The PDK used here is IHP SG13G2 with a modified .lib file: the timing, capacitance and power values were changed, while the .lef, .gds and wire RC files are unchanged. All results below are for the modified .lib, and differ from what the original PDK gives.

## config.mk

```make
export PLATFORM = ihp-sg13g2
export DESIGN_NAME = perm_mux_pipe
export DESIGN_NICKNAME = d
export VERILOG_FILES = /design/src/rtl/perm_pkg.sv /design/src/rtl/perm_core.sv /design/src/rtl/perm_mux_pipe.sv
export SDC_FILE = /design/constraint.sdc
export NUM_CORES = 1
export LEC_CHECK = 0
export ABC_AREA = 0
export BUFFER_PORTS_ARGS = -buffer_cell sg13g2_buf_2
export CELL_PAD_IN_SITES_DETAIL_PLACEMENT = 1
export CELL_PAD_IN_SITES_GLOBAL_PLACEMENT = 2
export CORE_ASPECT_RATIO = 1.4
export CORE_MARGIN = 20
export CORE_UTILIZATION = 41
export DETAILED_ROUTE_END_ITERATION = 10
export LIB_FILES = /design/modified/sg13g2_stdcell_typ_1p20V_25C.lib
export PLACE_DENSITY = 0.91
export SETUP_SLACK_MARGIN = 0.2
export SYNTH_ARGS = -nofsm -noshare
export SYNTH_HDL_FRONTEND = slang
export SYNTH_SLANG_ARGS = --single-unit
```

## constraint.sdc

```tcl
create_clock -name clk -period 5.05 [get_ports clk]
set_input_delay 0.505 -clock clk [delete_from_list [all_inputs] [get_ports clk]]
set_output_delay 0.505 -clock clk [all_outputs]
set_load 0.01 [all_outputs]
```

## src/rtl/perm_pkg.sv

```systemverilog
// Shared mode encoding and table helpers for the permutation/select pipeline.
package perm_pkg;

    localparam int MODE_W = 3;

    typedef enum logic [MODE_W-1:0] {
        MODE_PASS   = 3'd0,
        MODE_REV    = 3'd1,
        MODE_ROTL   = 3'd2,
        MODE_TABLE  = 3'd3,
        MODE_SELECT = 3'd4
    } mode_e;

    // Reset value of table entry idx: every output bit sources itself.
    function automatic int unsigned ident_entry(input int unsigned idx);
        return idx;
    endfunction

endpackage

```

## src/rtl/perm_core.sv

```systemverilog
// Combinational bit-permutation / select datapath; no state, so it can be
// checked in isolation against reference permutations.
module perm_core
    import perm_pkg::*;
#(
    parameter int WIDTH = 8,
    parameter int IDX_W = $clog2(WIDTH)
) (
    input  logic [MODE_W-1:0]            mode_i,
    input  logic [WIDTH-1:0]             a_i,
    input  logic [WIDTH-1:0]             b_i,
    input  logic                         sel_i,
    input  logic [IDX_W-1:0]             rot_i,
    input  logic [WIDTH-1:0][IDX_W-1:0]  tbl_i,
    output logic [WIDTH-1:0]             res_o
);

    logic [IDX_W-1:0] src;

    always_comb begin
        res_o = '0;
        src   = '0;
        case (mode_i)
            MODE_PASS:   res_o = a_i;
            MODE_REV: begin
                for (int i = 0; i < WIDTH; i++) res_o[i] = a_i[WIDTH-1-i];
            end
            MODE_ROTL: begin
                // IDX_W-bit subtraction wraps modulo WIDTH since WIDTH is a power of two
                for (int i = 0; i < WIDTH; i++) begin
                    src      = IDX_W'(i) - rot_i;
                    res_o[i] = a_i[src];
                end
            end
            MODE_TABLE: begin
                for (int i = 0; i < WIDTH; i++) res_o[i] = a_i[tbl_i[i]];
            end
            MODE_SELECT: res_o = sel_i ? a_i : b_i;
            default:     res_o = '0;
        endcase
    end

endmodule

```

## src/rtl/perm_mux_pipe.sv

```systemverilog
// Registered permutation/select stage: table registers, valid/ready output
// register, completed-beat counter and sticky reserved-mode flag.
module perm_mux_pipe
    import perm_pkg::*;
#(
    parameter int WIDTH = 8,
    parameter int IDX_W = $clog2(WIDTH),
    parameter int CNT_W = 16
) (
    input  logic                 clk,
    input  logic                 rst_n,
    input  logic                 cfg_we,
    input  logic [IDX_W-1:0]     cfg_addr,
    input  logic [IDX_W-1:0]     cfg_data,
    input  logic                 in_valid,
    output logic                 in_ready,
    input  logic [MODE_W-1:0]    in_mode,
    input  logic [WIDTH-1:0]     in_a,
    input  logic [WIDTH-1:0]     in_b,
    input  logic                 in_sel,
    input  logic [IDX_W-1:0]     in_rot,
    output logic                 out_valid,
    input  logic                 out_ready,
    output logic [WIDTH-1:0]     out_data,
    output logic [CNT_W-1:0]     beat_count,
    output logic                 err
);

    logic [WIDTH-1:0][IDX_W-1:0] tbl_q;
    logic [WIDTH-1:0]            data_q, data_d, core_res;
    logic                        valid_q, valid_d;
    logic [CNT_W-1:0]            cnt_q, cnt_d;
    logic                        err_q, err_d;
    logic                        accept;

    perm_core #(.WIDTH(WIDTH), .IDX_W(IDX_W)) u_core (
        .mode_i (in_mode),
        .a_i    (in_a),
        .b_i    (in_b),
        .sel_i  (in_sel),
        .rot_i  (in_rot),
        .tbl_i  (tbl_q),
        .res_o  (core_res)
    );

    assign in_ready = !valid_q || out_ready;
    assign accept   = in_valid && in_ready;

    always_comb begin
        data_d  = data_q;
        valid_d = valid_q;
        cnt_d   = cnt_q;
        err_d   = err_q;
        if (accept) begin
            data_d  = core_res;
            valid_d = 1'b1;
        end else if (out_ready) begin
            valid_d = 1'b0;
        end
        if (valid_q && out_ready) cnt_d = cnt_q + 1'b1;
        if (accept && (in_mode > MODE_SELECT)) err_d = 1'b1;
    end

    always_ff @(posedge clk or negedge rst_n) begin
        if (!rst_n) begin
            data_q  <= '0;
            valid_q <= 1'b0;
            cnt_q   <= '0;
            err_q   <= 1'b0;
            for (int i = 0; i < WIDTH; i++) tbl_q[i] <= IDX_W'(ident_entry(i));
        end else begin
            data_q  <= data_d;
            valid_q <= valid_d;
            cnt_q   <= cnt_d;
            err_q   <= err_d;
            // Beats accepted this cycle already sampled the old entry via core_res
            if (cfg_we) tbl_q[cfg_addr] <= cfg_data;
        end
    end

    assign out_valid  = valid_q;
    assign out_data   = data_q;
    assign beat_count = cnt_q;
    assign err        = err_q;

endmodule

```

## ihp-sg13g2_excerpts/config.mk

```make
# Excerpt of ihp-sg13g2/config.mk
# The design's config.mk overrides what is set with ?=.
export DONT_USE_CELLS += \
sg13g2_lgcp_1 \
sg13g2_sighold \
sg13g2_slgcp_1 \
sg13g2_dfrbp_2
export MIN_ROUTING_LAYER    ?= Metal2
export MAX_ROUTING_LAYER    ?= Metal5
```

## ihp-sg13g2_excerpts/tech.lef

```lef
# Excerpt of ihp-sg13g2/lef/sg13g2_tech.lef
LAYER Metal1
  TYPE ROUTING ;
  DIRECTION HORIZONTAL ;
  PITCH 0.42 ;
  WIDTH 0.16 ;
END Metal1
LAYER Metal2
  TYPE ROUTING ;
  DIRECTION VERTICAL ;
  PITCH 0.48 ;
  WIDTH 0.20 ;
END Metal2
LAYER Metal3
  TYPE ROUTING ;
  DIRECTION HORIZONTAL ;
  PITCH 0.42 ;
  WIDTH 0.20 ;
END Metal3
LAYER Metal4
  TYPE ROUTING ;
  DIRECTION VERTICAL ;
  PITCH 0.48 ;
  WIDTH 0.20 ;
END Metal4
LAYER Metal5
  TYPE ROUTING ;
  DIRECTION HORIZONTAL ;
  PITCH 0.42 ;
  WIDTH 0.20 ;
END Metal5
# Excerpt of ihp-sg13g2/lef/sg13g2_stdcell.lef
SITE CoreSite
  CLASS CORE ;
  SIZE 0.48 BY 3.78 ;
END CoreSite
```

## ihp-sg13g2_excerpts/setRC.tcl

```tcl
# Excerpt of ihp-sg13g2/setRC.tcl
# kohm/um and pF/um, for estimates until the routed wires are extracted.
set_layer_rc -layer Metal2 -resistance 2.53519E-03 -capacitance 1.69121E-04
set_layer_rc -layer Metal3 -resistance 1.54329E-03 -capacitance 1.82832E-04
set_layer_rc -layer Metal4 -resistance 6.31424E-04 -capacitance 1.66454E-04
set_layer_rc -layer Metal5 -resistance 6.84051E-04 -capacitance 8.57431E-05
set_wire_rc -signal -resistance 2.07259E-03 -capacitance 1.73072E-04
set_wire_rc -clock -resistance 2.48603E-03 -capacitance 1.44812E-04
```

## ihp-sg13g2_excerpts/modified/cells.lib

```liberty
/* modified .lib: these are not the original PDK's values */
/* An excerpt, not the whole library; the values are the modified ones that the flow read. It holds,
   for a selection of cell families, the type with the most total area after synthesis of the first
   run. It also covers part of the worst setup path after synthesis of the first run. Delay tables
   are given for some arcs of that path, cut to the rows and columns near its slews and loads. Where
   several tables fit an arc's edges, the slowest sets its delay; tables that set no delay on this
   path are left out. Further tables are examples, with their first few index points only. Other
   cells, attributes and tables are omitted. */
/* /design/modified/sg13g2_stdcell_typ_1p20V_25C.lib (modified) */
library (sg13g2_stdcell_typ_1p20V_25C) {
  delay_model : table_lookup;
  capacitive_load_unit (1,pf);
  leakage_power_unit : "1pW";
  time_unit : "1ns";
  voltage_unit : "1V";
  nom_voltage : 1.2;
  power_lut_template (POWER_7x7ds1) {
    variable_1 : input_transition_time;
    variable_2 : total_output_net_capacitance;
  }
  lu_table_template (TIMING_DELAY_7x7ds1) {
    variable_1 : input_net_transition;
    variable_2 : total_output_net_capacitance;
  }
  power_lut_template (passive_POWER_7x1ds1) {
    variable_1 : input_transition_time;
  }
  cell (sg13g2_a22oi_1) {
    area : 10.8486;
    cell_leakage_power : 116.647;
    pin (Y) {
      direction : "output";
      function : "!((A1*A2)+(B1*B2))";
      max_capacitance : 0.3;
      timing () {
        related_pin : "A1";
        timing_sense : negative_unate;
        timing_type : combinational;
        cell_rise (TIMING_DELAY_7x7ds1) {
          index_1 ("0.0186, 0.0966, 0.174");
          index_2 ("0.001, 0.0234");
          values ( \
            "0.0692164, 0.237504", \
            "0.104996, 0.280136", \
            "0.126273, 0.315621" \
          );
        }
      }
    }
    pin (A1) {
      direction : "input";
      capacitance : 0.00307257;
      rise_capacitance : 0.00304976;
      fall_capacitance : 0.00309538;
    }
    pin (A2) {
      direction : "input";
      capacitance : 0.00306473;
      rise_capacitance : 0.00311559;
      fall_capacitance : 0.00301389;
    }
    pin (B1) {
      direction : "input";
      capacitance : 0.00300749;
      rise_capacitance : 0.0031433;
      fall_capacitance : 0.00287169;
    }
    pin (B2) {
      direction : "input";
      capacitance : 0.00298524;
      rise_capacitance : 0.003048;
      fall_capacitance : 0.00292248;
    }
  }
  cell (sg13g2_and4_1) {
    area : 14.5152;
    cell_leakage_power : 71.3972;
    pin (X) {
      direction : "output";
      function : "(A*B*C*D)";
      max_capacitance : 0.3;
    }
    pin (A) {
      direction : "input";
      capacitance : 0.00234607;
      rise_capacitance : 0.00233284;
      fall_capacitance : 0.00235931;
    }
    pin (B) {
      direction : "input";
      capacitance : 0.00247083;
      rise_capacitance : 0.00250496;
      fall_capacitance : 0.0024367;
    }
    pin (C) {
      direction : "input";
      capacitance : 0.00246628;
      rise_capacitance : 0.00250962;
      fall_capacitance : 0.00242294;
    }
    pin (D) {
      direction : "input";
      capacitance : 0.00247416;
      rise_capacitance : 0.00252685;
      fall_capacitance : 0.00242146;
    }
  }
  cell (sg13g2_and4_2) {
    area : 16.3296;
    pin (X) {
      direction : "output";
      function : "(A*B*C*D)";
      max_capacitance : 0.6;
      timing () {
        related_pin : "C";
        timing_sense : positive_unate;
        timing_type : combinational;
        cell_rise (TIMING_DELAY_7x7ds1) {
          index_1 ("0.0186, 0.0966");
          index_2 ("0.001, 0.0468");
          values ( \
            "0.22482, 0.36005", \
            "0.264551, 0.400778" \
          );
        }
      }
    }
    pin (A) {
      direction : "input";
      capacitance : 0.00234993;
      rise_capacitance : 0.0023413;
      fall_capacitance : 0.00235858;
    }
    pin (B) {
      direction : "input";
      capacitance : 0.00246765;
      rise_capacitance : 0.0025064;
      fall_capacitance : 0.00242892;
    }
    pin (C) {
      direction : "input";
      capacitance : 0.00246549;
      rise_capacitance : 0.0025134;
      fall_capacitance : 0.00241757;
    }
    pin (D) {
      direction : "input";
      capacitance : 0.00247213;
      rise_capacitance : 0.00252936;
      fall_capacitance : 0.0024149;
    }
  }
  cell (sg13g2_buf_1) {
    area : 7.2576;
    cell_leakage_power : 87.1504;
    pin (X) {
      direction : "output";
      function : "A";
      max_capacitance : 0.3;
      timing () {
        related_pin : "A";
        timing_sense : positive_unate;
        timing_type : combinational;
        cell_rise (TIMING_DELAY_7x7ds1) {
          index_1 ("0.0186, 0.0966, 0.174");
          index_2 ("0.001, 0.0234, 0.039");
          values ( \
            "0.0437368, 0.101477, 0.139824", \
            "0.0730174, 0.131321, 0.16973", \
            "0.0913334, 0.150286, 0.188622" \
          );
        }
      }
    }
    pin (A) {
      direction : "input";
      capacitance : 0.00251236;
      rise_capacitance : 0.00254493;
      fall_capacitance : 0.0024798;
    }
  }
  cell (sg13g2_dfrbpq_1) {
    area : 48.9888;
    cell_leakage_power : 214.417;
    pin (Q) {
      direction : "output";
      function : "IQ";
      max_capacitance : 0.3;
      timing () {
        related_pin : "CLK";
        timing_sense : non_unate;
        timing_type : rising_edge;
        cell_rise (TIMING_DELAY_7x7ds1) {
          index_1 ("0.0186, 0.0966");
          index_2 ("0.001, 0.0234, 0.039");
          values ( \
            "0.2204, 0.312394, 0.37347", \
            "0.273375, 0.36618, 0.427419" \
          );
        }
      }
    }
    pin (CLK) {
      direction : "input";
      capacitance : 0.00357289;
      rise_capacitance : 0.00383046;
      fall_capacitance : 0.00327238;
      internal_power () {
        rise_power (passive_POWER_7x1ds1) {
          index_1 ("0.0186, 0.0966, 0.174");
          values ( \
            "0.0152446, 0.0147115, 0.0147479" \
          );
        }
      }
    }
    pin (D) {
      direction : "input";
      capacitance : 0.00183131;
      rise_capacitance : 0.00181829;
      fall_capacitance : 0.00184434;
    }
    pin (RESET_B) {
      direction : "input";
      capacitance : 0.00656179;
      rise_capacitance : 0.0065746;
      fall_capacitance : 0.00655111;
    }
    ff (IQ,IQN) {
      clear : "RESET_B'";
      clocked_on : "CLK";
      next_state : "D";
    }
  }
  cell (sg13g2_inv_1) {
    area : 5.4432;
    cell_leakage_power : 41.5821;
    pin (Y) {
      direction : "output";
      function : "!(A)";
      max_capacitance : 0.3;
      timing () {
        related_pin : "A";
        timing_sense : negative_unate;
        timing_type : combinational;
        cell_rise (TIMING_DELAY_7x7ds1) {
          index_1 ("0.0186, 0.0966");
          index_2 ("0.001, 0.0234, 0.039");
          values ( \
            "0.0205647, 0.0848969, 0.128137", \
            "0.0398334, 0.127379, 0.172342" \
          );
        }
      }
    }
    pin (A) {
      direction : "input";
      capacitance : 0.00260938;
      rise_capacitance : 0.00265647;
      fall_capacitance : 0.0025623;
    }
  }
  cell (sg13g2_mux4_1) {
    area : 38.1024;
    cell_leakage_power : 292.934;
    pin (X) {
      direction : "output";
      function : "(A0*(!S0*!S1))+(A1*(S0*!S1))+(A2*(!S0*S1))+(A3*(S0*S1))";
      max_capacitance : 0.3;
      timing () {
        related_pin : "A0";
        timing_sense : positive_unate;
        timing_type : combinational;
        cell_rise (TIMING_DELAY_7x7ds1) {
          index_1 ("0.0186, 0.0966");
          index_2 ("0.001, 0.0234, 0.039");
          values ( \
            "0.134743, 0.212832, 0.256899", \
            "0.167037, 0.245258, 0.289342" \
          );
        }
      }
      internal_power () {
        related_pin : "S1";
        rise_power (POWER_7x7ds1) {
          index_1 ("0.0186, 0.0966, 0.174");
          index_2 ("0.001, 0.0234, 0.039");
          values ( \
            "0.00706465, 0.00734889, 0.0073923", \
            "0.00734338, 0.00768766, 0.00771027", \
            "0.00760173, 0.00786212, 0.00793052" \
          );
        }
      }
    }
    pin (A0) {
      direction : "input";
      capacitance : 0.00372842;
      rise_capacitance : 0.00378668;
      fall_capacitance : 0.00367015;
    }
    pin (A1) {
      direction : "input";
      capacitance : 0.00369805;
      rise_capacitance : 0.00375274;
      fall_capacitance : 0.00364338;
    }
    pin (A2) {
      direction : "input";
      capacitance : 0.00372661;
      rise_capacitance : 0.00378255;
      fall_capacitance : 0.00367066;
    }
    pin (A3) {
      direction : "input";
      capacitance : 0.00380937;
      rise_capacitance : 0.00386374;
      fall_capacitance : 0.00375497;
    }
    pin (S0) {
      direction : "input";
      capacitance : 0.0110534;
      rise_capacitance : 0.0131731;
      fall_capacitance : 0.00893365;
    }
    pin (S1) {
      direction : "input";
      capacitance : 0.00672419;
      rise_capacitance : 0.00679822;
      fall_capacitance : 0.00665015;
    }
  }
  cell (sg13g2_nand2_1) {
    area : 7.2576;
    cell_leakage_power : 41.4353;
    pin (Y) {
      direction : "output";
      function : "!(A*B)";
      max_capacitance : 0.3;
      internal_power () {
        related_pin : "B";
        rise_power (POWER_7x7ds1) {
          index_1 ("0.0186, 0.0966, 0.174");
          index_2 ("0.001, 0.0234, 0.039");
          values ( \
            "0.00287722, 0.00309485, 0.00305844", \
            "0.00265221, 0.00289405, 0.00290172", \
            "0.00282381, 0.0028031, 0.00285783" \
          );
        }
      }
    }
    pin (A) {
      direction : "input";
      capacitance : 0.00288593;
      rise_capacitance : 0.00292764;
      fall_capacitance : 0.00284422;
    }
    pin (B) {
      direction : "input";
      capacitance : 0.00297812;
      rise_capacitance : 0.00309603;
      fall_capacitance : 0.0028602;
    }
  }
  cell (sg13g2_nand4_1) {
    area : 10.8864;
    pin (Y) {
      direction : "output";
      function : "!(A*B*C*D)";
      max_capacitance : 0.3;
      timing () {
        related_pin : "D";
        timing_sense : negative_unate;
        timing_type : combinational;
        cell_fall (TIMING_DELAY_7x7ds1) {
          index_1 ("0.0186, 0.0966, 0.174");
          index_2 ("0.001, 0.0234, 0.039");
          values ( \
            "0.11365, 0.357419, 0.525311", \
            "0.149048, 0.397279, 0.565666", \
            "0.173305, 0.429407, 0.598531" \
          );
        }
      }
    }
    pin (A) {
      direction : "input";
      capacitance : 0.00287103;
      rise_capacitance : 0.00290247;
      fall_capacitance : 0.00283958;
    }
    pin (B) {
      direction : "input";
      capacitance : 0.00301034;
      rise_capacitance : 0.00310698;
      fall_capacitance : 0.00291369;
    }
    pin (C) {
      direction : "input";
      capacitance : 0.00302907;
      rise_capacitance : 0.00313842;
      fall_capacitance : 0.00291972;
    }
    pin (D) {
      direction : "input";
      capacitance : 0.00299934;
      rise_capacitance : 0.00312127;
      fall_capacitance : 0.00287742;
    }
  }
  cell (sg13g2_nor2_1) {
    area : 7.2576;
    cell_leakage_power : 57.2172;
    pin (Y) {
      direction : "output";
      function : "!(A+B)";
      max_capacitance : 0.3;
      timing () {
        related_pin : "A";
        timing_sense : negative_unate;
        timing_type : combinational;
        cell_rise (TIMING_DELAY_7x7ds1) {
          index_1 ("0.174, 0.3294");
          index_2 ("0.001, 0.0234");
          values ( \
            "0.0706212, 0.208076", \
            "0.0847843, 0.251068" \
          );
        }
      }
    }
    pin (A) {
      direction : "input";
      capacitance : 0.0031319;
      rise_capacitance : 0.00310255;
      fall_capacitance : 0.00316126;
    }
    pin (B) {
      direction : "input";
      capacitance : 0.00300663;
      rise_capacitance : 0.00308255;
      fall_capacitance : 0.0029307;
    }
  }
  cell (sg13g2_o21ai_1) {
    area : 9.072;
    cell_leakage_power : 87.3816;
    pin (Y) {
      direction : "output";
      function : "!((A1+A2)*B1)";
      max_capacitance : 0.3;
      timing () {
        related_pin : "A1";
        timing_sense : negative_unate;
        timing_type : combinational;
        cell_rise (TIMING_DELAY_7x7ds1) {
          index_1 ("0.0186, 0.0966");
          index_2 ("0.001, 0.0234");
          values ( \
            "0.0761993, 0.254935", \
            "0.108697, 0.291876" \
          );
        }
      }
    }
    pin (A1) {
      direction : "input";
      capacitance : 0.00316926;
      rise_capacitance : 0.00325633;
      fall_capacitance : 0.00308218;
    }
    pin (A2) {
      direction : "input";
      capacitance : 0.00314016;
      rise_capacitance : 0.00331589;
      fall_capacitance : 0.00296444;
    }
    pin (B1) {
      direction : "input";
      capacitance : 0.00301705;
      rise_capacitance : 0.00310164;
      fall_capacitance : 0.00293246;
    }
  }
  cell (sg13g2_xnor2_1) {
    area : 14.5152;
    cell_leakage_power : 148.023;
    pin (Y) {
      direction : "output";
      function : "!(A^B)";
      max_capacitance : 0.3;
      timing () {
        related_pin : "B";
        timing_sense : positive_unate;
        timing_type : combinational;
        when : "A";
        cell_fall (TIMING_DELAY_7x7ds1) {
          index_1 ("0.0966, 0.174, 0.3294");
          index_2 ("0.001, 0.0234, 0.039");
          values ( \
            "0.142422, 0.270741, 0.358204", \
            "0.170905, 0.300808, 0.388242", \
            "0.21174, 0.345259, 0.432469" \
          );
        }
      }
    }
    pin (A) {
      direction : "input";
      capacitance : 0.00674615;
      rise_capacitance : 0.00678598;
      fall_capacitance : 0.00670632;
    }
    pin (B) {
      direction : "input";
      capacitance : 0.00610597;
      rise_capacitance : 0.00613153;
      fall_capacitance : 0.00608041;
    }
  }
}
```

(results with the modified .lib)
### Use of the excerpt's cells after synthesis of the first run

Instances and area:

| cell | number | total area (µm²) |
|---|---|---|
| dfrbpq_1 | 50 | 2,449.4 |
| mux4_1 | 20 | 762.0 |
| nand2_1 | 42 | 304.8 |
| xnor2_1 | 15 | 217.7 |
| o21ai_1 | 21 | 190.5 |
| buf_1 | 15 | 108.9 |
| a22oi_1 | 9 | 97.6 |
| inv_1 | 16 | 87.1 |
| nand4_1 | 6 | 65.3 |
| and4_1 | 4 | 58.1 |
| nor2_1 | 8 | 58.1 |
| and4_2 | 1 | 16.3 |
| other types (12) | 86 | 1,081.4 |
| total | 293 | 5,497.3 |

### Cell delays on the worst setup path before layout of the first run

OpenSTA, ideal clock, no wires.

| launch | value |
|---|---|
| path type | in2reg |
| arrival at the input port | 0.5050 ns |

Arcs:

| cell | arc | edges | input slew (ns) | load (pF) | cell delay (ns) | arrival at the output (ns) |
|---|---|---|---|---|---|---|
| and4_2 | C->X | rise->rise | 0.0000 | 0.0156 | 0.2583 | 0.7633 |
| nand4_1 | D->Y | rise->fall | 0.0927 | 0.0124 | 0.2733 | 1.0366 |
| nor2_1 | A->Y | fall->rise | 0.2522 | 0.0156 | 0.1766 | 1.2133 |
| nand4_1 | D->Y | rise->fall | 0.1503 | 0.0061 | 0.2234 | 1.4367 |
| xnor2_1 | B->Y | fall->fall | 0.1718 | 0.0018 | 0.1750 | 1.6117 |

| at the end point | value |
|---|---|
| data arrival time | 1.6117 ns |
| required time | 4.8649 ns |
| setup slack | 3.2532 ns |

(results with the modified .lib)
==> results of run 1 <==
[logic make-up after synthesis]
group	after synthesis	share of synthesized area
AOI/OAI and AO/OA	43	0.0795
xor gates and xnor gates	20	0.0528
buffers and inverters	31	0.0356
DFF	50	0.446
muxes	45	0.221
and+or+nand+nor	104	0.165
[final cells by class]
cell class / count / area, um2 / area share
Inverter: 16 / 87.1 / 0.0138
Multi-Input combinational cell: 212 / 2850 / 0.451
Timing Repair Buffer: 83 / 711 / 0.113
Clock buffer: 15 / 218 / 0.0345
Sequential cell: 50 / 2450 / 0.388
[registers in the layout, indices dropped and copies added (netlist names)]
signal and count:
tbl_q 24, beat_count 16, out_data 8, err 1
out_valid 1
[power groups by stage]
stage / Sequential (uW) / Combinational, uW / Clock [uW]
after floorplan: 914 / 145 / 0
final: 909 / 235 / 276
after global placement: 916 / 230 / 0
after detailed placement: 920 / 235 / 0
after CTS: 911 / 236 / 283
after global routing: 916 / 252 / 298
[worst min-delay path by stage]
stage,slack [ps],from,endpoint,depth (start not counted)
2_1_floorplan,390,err,err,2
3_3_place_gp,370,err,err,2
3_5_place_dp,390,err,err,2
4_1_cts,410,err,err,2
5_1_grt,440,err,err,2
6_report,410,err,err,2
[critical path, cell delays in order, from the launching register on]
cell	delay, ps
dfrbpq_1	320
and4_2	330
nand4_1	360
nor2_1	220
nand4_1	260
xnor2_1	190
[placed cells by master (no fill, tap or decap)]
cell      netlist  routed
xor2_1          5       5
nand2_1        42      42
nor2_1          8       8
and2_1          1       1
a21o_1          4       4
o21ai_1        21      21
nor4_1          1       1
nand2b_1        5       5
nand3_1        23      23
a21oi_1         6       6
and4_2          1       1
buf_4           0      15
buf_1          15      23
dfrbpq_1       50      50
nor3_1          4       4
xnor2_1        15      15
nor2b_1         5       5
and4_1          4       4
inv_1          16      16
nand4_1         6       6
mux4_1         20      20
a22oi_1         9       9
a221oi_1        3       3
buf_2           0      60
and3_1          4       4
mux2_1         25      25
[per-layer routing]
layer | up-vias | routed length (um) | GRT usage
Metal4 | 0 | 170 | 0
Metal5 | - | 0 | 0
Metal1 | 1289 | - | -
Metal3 | 25 | 4400 | 0.0867
Metal2 | 1127 | 7130 | 0.200
[metrics by stage]
step	setup WS [ps]	util	cell area, um2
final	3190	0.490	6320
after global routing	3000	0.490	6320
after CTS	3150	0.490	6320
after detailed placement	2950	0.473	6100
after global placement	3060	0.473	6100
after floorplan	3250	-	5500
==> impl_results.md, run 1 <==
* Max Clock Skew at 3.56 ps
* Pins over their fanout limit at 0
* GRT Total Usage at 0.0678
* Min Clock Period, post-route at 1860 ps
* FMAX at 0.538 GHz
* Yosys cell types at 24
* Detailed Route Iter0 Violations at 101
* HP Class: flop to flop
* Via density at 6.49
* Gate power share at 0.165
* First-pass GRT wire length at 18500 um
* Wire per inst at 31.1 um
* Grt ovf at 0
* DPL Wire Length at 9650 um
* Synth top area share at 0.446
* Post-layout net count at 406
* Initial antenna violation count at 0
* H-tree level count at 3
* CTS resizes at 0
* Mapped cell area at 5500 um2
* CTS Hold Buffers Added at 0
* Initial Util at 0.426
* Synth-to-Final Area Change at 14.9%
* RD Place Congestion at 0.544
* Clock share of power at 0.194
* Biggest area consumer among synthesized cells: dfrbpq_1
* RR Startpoint: out_valid
* RR Endpoint: beat_count[12]
* Worst vdd rail ir drop at 3.93 mV
* NetSw at 240 uW
* Tightest Pin Transition at 467 ps
* Top cells by area, synth: dfrbpq_1 45%, mux4_1 14%, mux2_1 8.3%, nand2_1 5.5%, xnor2_1 4.0%
* Worst-Skew Late Latency at 210 ps
* Gate Count Post-Synth at 293
* Clock sinks at 50
* Syn Nets at 327
* Post-route clock period utilization at 0.368
* Core Area at 12900 um2
* Die height at 177 um
* Vias post-DR at 2441
* Post-CTS setup buffer count at 0
* Status: finished clean
* Synthesized flop and latch total at 50
* Hold slack final at 407 ps
* Warnings, synthesis at 1
* CP arrival at 1900 ps
* Final Hold Viols at 0
* First drt pass iteration count at 4
* Antenna viol nets, final at 0
* CP Class: flop to flop
* Remaining routing DRC violations at 0
* CTS Buf Count at 9
* Non-filler cells, final at 376
* Clk buf depth at 2
* Final max-slew violation count at 0
* Post-layout power at 1420 uW
* Clock root buffer: buf_4
* Largest net degree at the start of global routing at 9
* Top-count cell post-synth: dfrbpq_1
* CP required at 5090 ps
* Total routed wirelength at 11700 um
* Switching share of total power at 0.169
* Critical Path End Type: flop
* Flop pwr share at 0.640
* Die Footprint at 24400 um2
* Sequential-to-total area share from yosys stat at 0.446
* Most common library cells after synthesis: 50 x dfrbpq_1, 42 x nand2_1, 25 x mux2_1, 23 x nand3_1, 21 x o21ai_1
* Setup_tns at 0 ps
* Number of diodes at 0
* Pwr per Cell Area at 225 nW/um2
* Internal cell power at 1180 uW
* Final setup viols at 0
* Fillcell total at 862
* R2r setup slk at 3190 ps
* Die W at 138 um
* CTS tree: built
* CP startpoint: out_valid
* Dpl cells at 361
* CP Capture Point: beat_count[12]
* Slew headroom at 0.814
* Unrepaired setup endpoints after global routing: no
* Number of global-route vias before repair at 2606
* Top FF cell, synth: dfrbpq_1
* Tap cells at 0
* CP Max Fanout at 5
* FF-to-FF path depth at 5
* Boundary Pins at 61
* Num rows at 35
* Clk slew on worst S/H paths at 50 ps
* Share of layout cells above drive strength 1 at 0.202
* Max_cap viols at 0
* Leak at 0.240 uW
* Syn_area_per_cell at 18.8 um2
* # port buffers at 60
* Startpoint class of the critical path: flop
No activity file was read; power rests on OpenSTA's default activity.
==> run 2: changes to the inputs <==
ABC_AREA = 1   (was 0)
CORE_UTILIZATION = 31   (was 41)
PLACE_DENSITY = 0.82   (was 0.91)
clock period = 1.65 ns   (was 5.05 ns; I/O delays follow)
(results with the modified .lib)
==> run 2 against run 1 <==
  * Largest cell class unchanged
  * Non-clock buffer count increased by 20
  * Sequential share of layout area decreased by 2.5 points
  * First-iteration DRC count increased by 110%
  * Maximum frequency increased by 26%
  * Critical endpoint is now beat_count[15]
  * Clock power increased to 4.5 times the previous value
  * Hold slack got worse by 210 ps
  * Critical path type unchanged
  * Synthesized area increased by 2.3%
  * Via count increased by 37%
  * Sequential power increased to 3.1 times the previous value
==> impl_results.md, run 2 <==
* Die W at 154 um (+12%)
* Total routed wirelength at 14900 um (+27%)
* Unrepaired setup endpoints after global routing: yes
* Tap cells at 0 (unchanged)
* Tightest Pin Transition at 418 ps (-48.8 ps)
* Top cells by area, synth: dfrbpq_1 44%, a21oi_1 12%, nand2_1 7.9%, nor2_1 6.3%, inv_1 6.1%
* Worst vdd rail ir drop at 16.1 mV (+310%)
* Max_cap viols at 0 (unchanged)
* Dpl cells at 505 (+40%)
* H-tree level count at 3 (unchanged)
* DPL Wire Length at 11900 um (+23%)
* Post-route clock period utilization at 0.897 (+0.529)
* Yosys cell types at 22 (-8.3%)
* Antenna viol nets, final at 0 (unchanged)
* CP arrival at 1470 ps (-430 ps)
* Critical Path End Type: flop
* Hold slack final at 195 ps (-212 ps)
* Share of layout cells above drive strength 1 at 0.188 (-0.0137)
* Post-synthesis xor/xnor area fraction at 0.0336 (-0.0192)
* CP required at 1640 ps (-3450 ps)
* Leak at 0.378 uW (+57%)
* Slew headroom at 0.833 (+0.0195)
* CP most frequent cell: nand2_2
* Worst-path cell chain: nand2_2, nor4_2, nand2_2, nor4_2, nand2_2, nor3_2, nand2_2, buf_4, nor3_2, nor2b_1, nor2_1
* Max reg flops at 24 (unchanged)
* Syn_area_per_cell at 13.3 um2 (-29%)
* Pwr per Cell Area at 719 nW/um2 (+220%)
* Remaining routing DRC violations at 0 (unchanged)
* FMAX at 0.676 GHz (+26%)
* Max Clock Skew at 2.84 ps (-0.720 ps)
* Die Footprint at 30700 um2 (+26%)
* Commonest non-fill, non-tap cell in the layout: a21oi_1
* Final setup viols at 0 (unchanged)
* Pre-CTS WS at 82.4 ps (-2860 ps)
* Non-filler cells, final at 536 (+43%)
* Most common library cells after synthesis: 75 x a21oi_1, 63 x inv_1, 61 x nand2_1, 50 x dfrbpq_1, 49 x nor2_1
* Initial Util at 0.320 (-0.106)
* CTS Hold Buffers Added at 0 (unchanged)
* CTS Buf Count at 9 (unchanged)
* Clock root buffer: buf_8
* Top-count cell post-synth: a21oi_1
* Die height at 199 um (+13%)
* Syn Nets at 458 (+40%)
* Num rows at 41 (+17%)
* Final core utilization at 0.386 (-0.104)
* Largest family of logic cells by synthesized area: simple AND/OR/NAND/NOR gates
* Via density at 6.23 (-4.0%)
* Status: finished clean
* Clock sinks at 50 (unchanged)
* Vias post-DR at 3339 (+37%)
* Largest register by flop count: tbl_q
* Sequential-to-total area share from yosys stat at 0.436 (-0.00991)
* Compound-Gate Fraction of Synth Area at 0.202 (+0.122)
* Worst-Skew Late Latency at 160 ps (-50 ps)
* Min Clock Period, post-route at 1480 ps (-378 ps)
* # port buffers at 60 (unchanged)
* Pins over their fanout limit at 0 (unchanged)
* Initial antenna violation count at 0 (unchanged)
* First drt pass iteration count at 4 (unchanged)
* Final WS setup at 171 ps (-3020 ps)
* Synth top area share at 0.436 (-0.00991)
* CP Max Fanout at 5 (unchanged)
* Setup_tns at 0 ps (unchanged)
* Mapped cell area at 5620 um2 (+2.3%)
* Top FF cell, synth: dfrbpq_1
* GRT Total Usage at 0.0674 (-0.000420)
* Biggest area consumer among synthesized cells: dfrbpq_1
* Startpoint class of the critical path: flop
* Clk buf depth at 2 (unchanged)
* Fillcell total at 1351 (+57%)
* Number of diodes at 0 (unchanged)
* Warnings, synthesis at 1 (unchanged)
* Simple-gate portion of the synthesized area at 0.256 (+0.0902)
* Wire per inst at 27.8 um (-11%)
* Post-layout net count at 566 (+39%)
* CP Class: flop to flop
* Largest net degree at the start of global routing at 9 (unchanged)
* Final max-slew violation count at 0 (unchanged)
* Grt ovf at 0 (unchanged)
* Max stage delay cell, worst path: dfrbpq_2
* Number of global-route vias before repair at 3324 (+28%)
* R2r setup slk at 170 ps (-3020 ps)
* Synth-to-Final Area Change at 20.5%
* HP Class: input pin to flop
* First-pass GRT wire length at 23100 um (+25%)
* Mux contribution to synthesized area at 0.00323 (-0.218)
* Worst path max stage delay at 270 ps (-90 ps)
* Synthesized flop and latch total at 50 (unchanged)
* RD Place Congestion at 0.490 (-10%)
* Clk slew on worst S/H paths at 30 ps (-20 ps)
* Final Hold Viols at 0 (unchanged)
* Gate Count Post-Synth at 424 (+45%)
* Detailed Route Iter0 Violations at 214 (+110%)
* Boundary Pins at 61 (unchanged)
* Core Area at 17600 um2 (+36%)
* Most frequent cells in the layout: 74 x a21oi_1, 64 x buf_2, 61 x inv_1, 61 x nand2_1, 49 x nor2_1
* CTS tree: built
==> run 2: cell count changes after synthesis, moves of 5 or more <==
| cell | previous run | this run |
|---|---|---|
| nand2_1 | 42 | 61 |
| nor3_1 | 4 | 33 |
| nand2_2 | 0 | 5 |
| inv_1 | 16 | 63 |
| nor2_1 | 8 | 49 |
| nand3_1 | 23 | 5 |
| a221oi_1 | 3 | 11 |
| buf_1 | 15 | 6 |
| mux4_1 | 20 | 0 |
| and2_1 | 1 | 7 |
| a21oi_1 | 6 | 75 |
| mux2_1 | 25 | 1 |
| nand4_1 | 6 | 0 |
==> run 2: cells by family (layout without fill, tap and decap cells) <==
group,after synthesis,count (layout)
XOR/XNOR,13,13
flip-flops,50,50
AND/OR/NAND/NOR,174,174
buffers and inverters,70,182
multiplexers,1,1
AO/OA/AOI/OAI,116,116
==> run 2: per-stage QoR <==
step	total power, uW	area (um2)
final	4870	6780
after global routing	5050	6780
after detailed placement	3600	6330
after floorplan	3240	5630
after CTS	4880	6740
after global placement	3580	6330
==> run 2: final timing paths <==
check,start,to,cells after the start
min in group asynchronous,rst_n,beat_count[2],1
hold reg to reg,out_data[0],out_data[0],2
hold / removal,in_valid,out_valid,3
setup / recovery,beat_count[0],beat_count[15],11
setup reg to reg,beat_count[0],beat_count[15],11
max in group asynchronous,rst_n,tbl_q[17],3
==> run 2: final cells by class <==
class	instances	area, um2	share of cell area
multi-input cells	304	2790	0.412
flip-flops and latches	50	2460	0.363
clock buffers	15	299	0.0442
repair buffers	103	871	0.129
inverters	64	354	0.0522
==> run 2: worst max-delay path, delay by kind of cell, from the launching register on <==
kind,cells,cell delay [ps]
buffers and inverters,1,90
flip-flops,1,270
AND/OR/NAND/NOR,10,960
==> run 2: what timing repair did <==
action	in CTS	in global routing
gates resized for setup	0	7
pin swaps	2	1
endpoints found under the setup margin	4	9
setup buffers	14	2
==> run 2: where the power goes <==
group / total, uW / switching (uW) / internal, uW
combinational: 851 / 434 / 417
sequential: 2780 / 127 / 2660
clock: 1230 / 364 / 870
total: 4870 / 925 / 3940
==> run 2: metal layers <==
layer	vias up	GRT usage	wire length (um)
Metal2	1541	0.198	8840
Metal4	3	0.00211	663
Metal1	1687	-	-
Metal5	-	0	6
Metal3	108	0.0846	5400
==> run 3: changes to the inputs <==
CORE_MARGIN = not set   (was 20)
CTS_BUF_LIST = sg13g2_buf_8 sg13g2_buf_16   (was not set)
HOLD_SLACK_MARGIN = 0.1   (was not set)
(results with the modified .lib)
==> run 3 against run 2 <==
  * Die area down 5.7%
  * Sequential power about the same
  * Clock-buffer cell count is 6 lower
  * Sequential share of layout area is 0.36 points lower
  * Critical path type unchanged
  * Highest routed layer is now Metal4
==> impl_results.md, run 3 (same netlist as run 2, synthesis figures left out) <==
* CTS tree: built
* Status: finished clean
* Sequential Area at 2460 um2 (about the same)
* Final max-slew violation count at 0 (unchanged)
* Boundary Pins at 61 (unchanged)
* Post-route clock period utilization at 0.988 (+0.0909)
* Wire per inst at 27.6 um (-0.76%)
* Die height at 194 um (-2.5%)
* CP Max Fanout at 5 (unchanged)
* Antenna viol nets, final at 0 (unchanged)
* Critical Path End Type: flop
* Max_cap viols at 0 (unchanged)
* Clock sinks at 50 (unchanged)
* Final Cell Area at 6850 um2 (+1.1%)
* Clk slew on worst S/H paths at 30 ps (about the same)
* Wire length on Metal2 at 9380 um (+6.0%)
* CTS Hold Buffers Added at 0 (unchanged)
* Pins over their fanout limit at 0 (unchanged)
* Slew headroom at 0.827 (-0.00621)
* Synth-to-Final Area Change at 21.8%
* Worst vdd rail ir drop at 6.38 mV (-60%)
* CP arrival at 1600 ps (+130 ps)
* Remaining routing DRC violations at 0 (unchanged)
* NetSw at 944 uW (+2.0%)
* Internal cell power at 3780 uW (-4.2%)
* Num rows at 41 (unchanged)
* CP required at 1620 ps (-20 ps)
* Footprint of the multi-input gates at 2790 um2 (about the same)
* Hold slack final at 206 ps (+11.2 ps)
* Clock share of power at 0.219 (-0.034)
* Pwr per Cell Area at 690 nW/um2 (-4.0%)
* GRT Total Usage at 0.0709 (+0.00351)
* Min Clock Period, post-route at 1630 ps (+150 ps)
* Leak at 0.378 uW (+0.16%)
* Detailed Route Iter0 Violations at 194 (-9.3%)
* Largest net degree at the start of global routing at 9 (unchanged)
* Switching share of total power at 0.200 (+0.00980)
* DPL Wire Length at 11400 um (-3.9%)
* H-tree level count at 3 (unchanged)
* Grt ovf at 0 (unchanged)
* Metal4 routed WL at 335 um (-49%)
* Number of global-route vias before repair at 3355 (+0.93%)
* Commonest non-fill, non-tap cell in the layout: a21oi_1
* Post-layout net count at 581 (+2.7%)
* Die Footprint at 28900 um2 (-5.7%)
* Initial Util at 0.320 (unchanged)
* Clock root buffer: buf_8
* CTS Buf Count at 9 (unchanged)
* Initial antenna violation count at 0 (unchanged)
* Unrepaired setup endpoints after global routing: yes
* Gate power share at 0.191 (+0.016)
* CP Class: flop to flop
* FMAX at 0.614 GHz (-9.2%)
* First drt pass iteration count at 4 (unchanged)
* Tap cells at 0 (unchanged)
* Final setup viols at 0 (unchanged)
* RD Place Congestion at 0.473 (-3.4%)
* Vias post-DR at 3353 (+0.42%)
* Core Area at 17600 um2 (unchanged)
* Largest register by flop count: tbl_q
* Tightest Pin Transition at 434 ps (+15.6 ps)
* Clk buf depth at 2 (unchanged)
* Fillcell total at 1328 (-1.7%)
* Max reg flops at 24 (unchanged)
* Number of diodes at 0 (unchanged)
* Final Hold Viols at 0 (unchanged)
* Startpoint class of the critical path: flop
* Routed wl Metal3 at 5500 um (+1.9%)
* Max Clock Skew at 2.29 ps (-0.555 ps)
* Share of layout cells above drive strength 1 at 0.181 (-0.00694)
* Final WS setup at 20.5 ps (-150 ps)
* Most frequent cells in the layout: 73 x a21oi_1, 68 x inv_1, 68 x buf_2
* HP Class: input pin to flop
* Pre-CTS WS at 63.1 ps (-19.3 ps)
* Total routed wirelength at 15200 um (+2.0%)
* Via density at 6.09 (-2.3%)
* Die W at 149 um (-3.3%)
* # port buffers at 60 (unchanged)
* DP Area at 6350 um2 (+0.34%)
* First-pass GRT wire length at 22700 um (-1.7%)
* Worst-Skew Late Latency at 160 ps (about the same)
* Flop pwr share at 0.590 (+0.018)
run 3: cell count changes in the layout (fill, tap and decap cells not counted), moves of 4 or more:
cell | previous run | this run
buf_1 | 38 | 49
buf_4 | 7 | 0
inv_1 | 61 | 68
buf_2 | 64 | 68
run 3: final cells by class:
cell class,count,area share
inverter,64,0.0514
clock inverter,6,0.00477
clock buffer,9,0.0310
timing repair buffer,118,0.145
multi-input combinational,304,0.408
sequential,50,0.359
run 3: routing by layer:
layer,part of all wire,global-route usage
Metal5,0,0
Metal4,0.022,0.00144
Metal3,0.36,0.0929
Metal2,0.62,0.202
run 3: path summary, 6_finish.rpt:
check / end / cells past startpoint / slack, ps / from
max in group asynchronous: out_data[0] / 3 / 850 / rst_n
worst min-delay path: out_valid / 3 / 210 / in_valid
worst max register to register: beat_count[12] / 11 / 20 / beat_count[1]
worst min register to register: beat_count[7] / 2 / 400 / beat_count[7]
min in group asynchronous: tbl_q[17] / 1 / 300 / rst_n
worst max-delay path: beat_count[12] / 11 / 20 / beat_count[1]
run 3: power groups by stage:
stage	registers, uW	logic, uW	clock network [uW]
2_1_floorplan	2800	444	0
3_3_place_gp	2790	789	0
3_5_place_dp	2800	804	0
4_1_cts	2780	878	1050
5_1_grt	2800	989	1100
6_report	2790	902	1040
run 3: worst max-delay path, cell delays in order, from the launching register on:
cell and delay, ps:
dfrbpq_2 270, nand2_2 90, nor4_2 140, buf_2 100, nand2_2 80, nor4_2 130
nand2_2 130, nor3_2 100, nand2_2 110, buf_8 90, buf_1 60, xnor2_1 130
run 3: through the flow:
| step | utilization | power (uW) | std cells | setup TNS (ps) |
|---|---|---|---|---|
| 4_1_cts | 0.385 | 4700 | 543 | 0 |
| 6_report | 0.390 | 4720 | 551 | 0 |
| 3_3_place_gp | 0.362 | 3580 | 508 | 0 |
| 2_1_floorplan | - | 3240 | 424 | 0 |
| 3_5_place_dp | 0.362 | 3610 | 508 | 0 |
| 5_1_grt | 0.390 | 4890 | 551 | -440 |
run 3: what timing repair did:
| item | 4_1_cts | 5_1_grt |
|---|---|---|
| pin swaps | 2 | 3 |
| gates cloned | 0 | 0 |
| setup buffers | 20 | 8 |
| endpoints found under the setup margin | 4 | 11 |
| hold endpoints to repair | 0 | 0 |
| gates resized for setup | 1 | 11 |
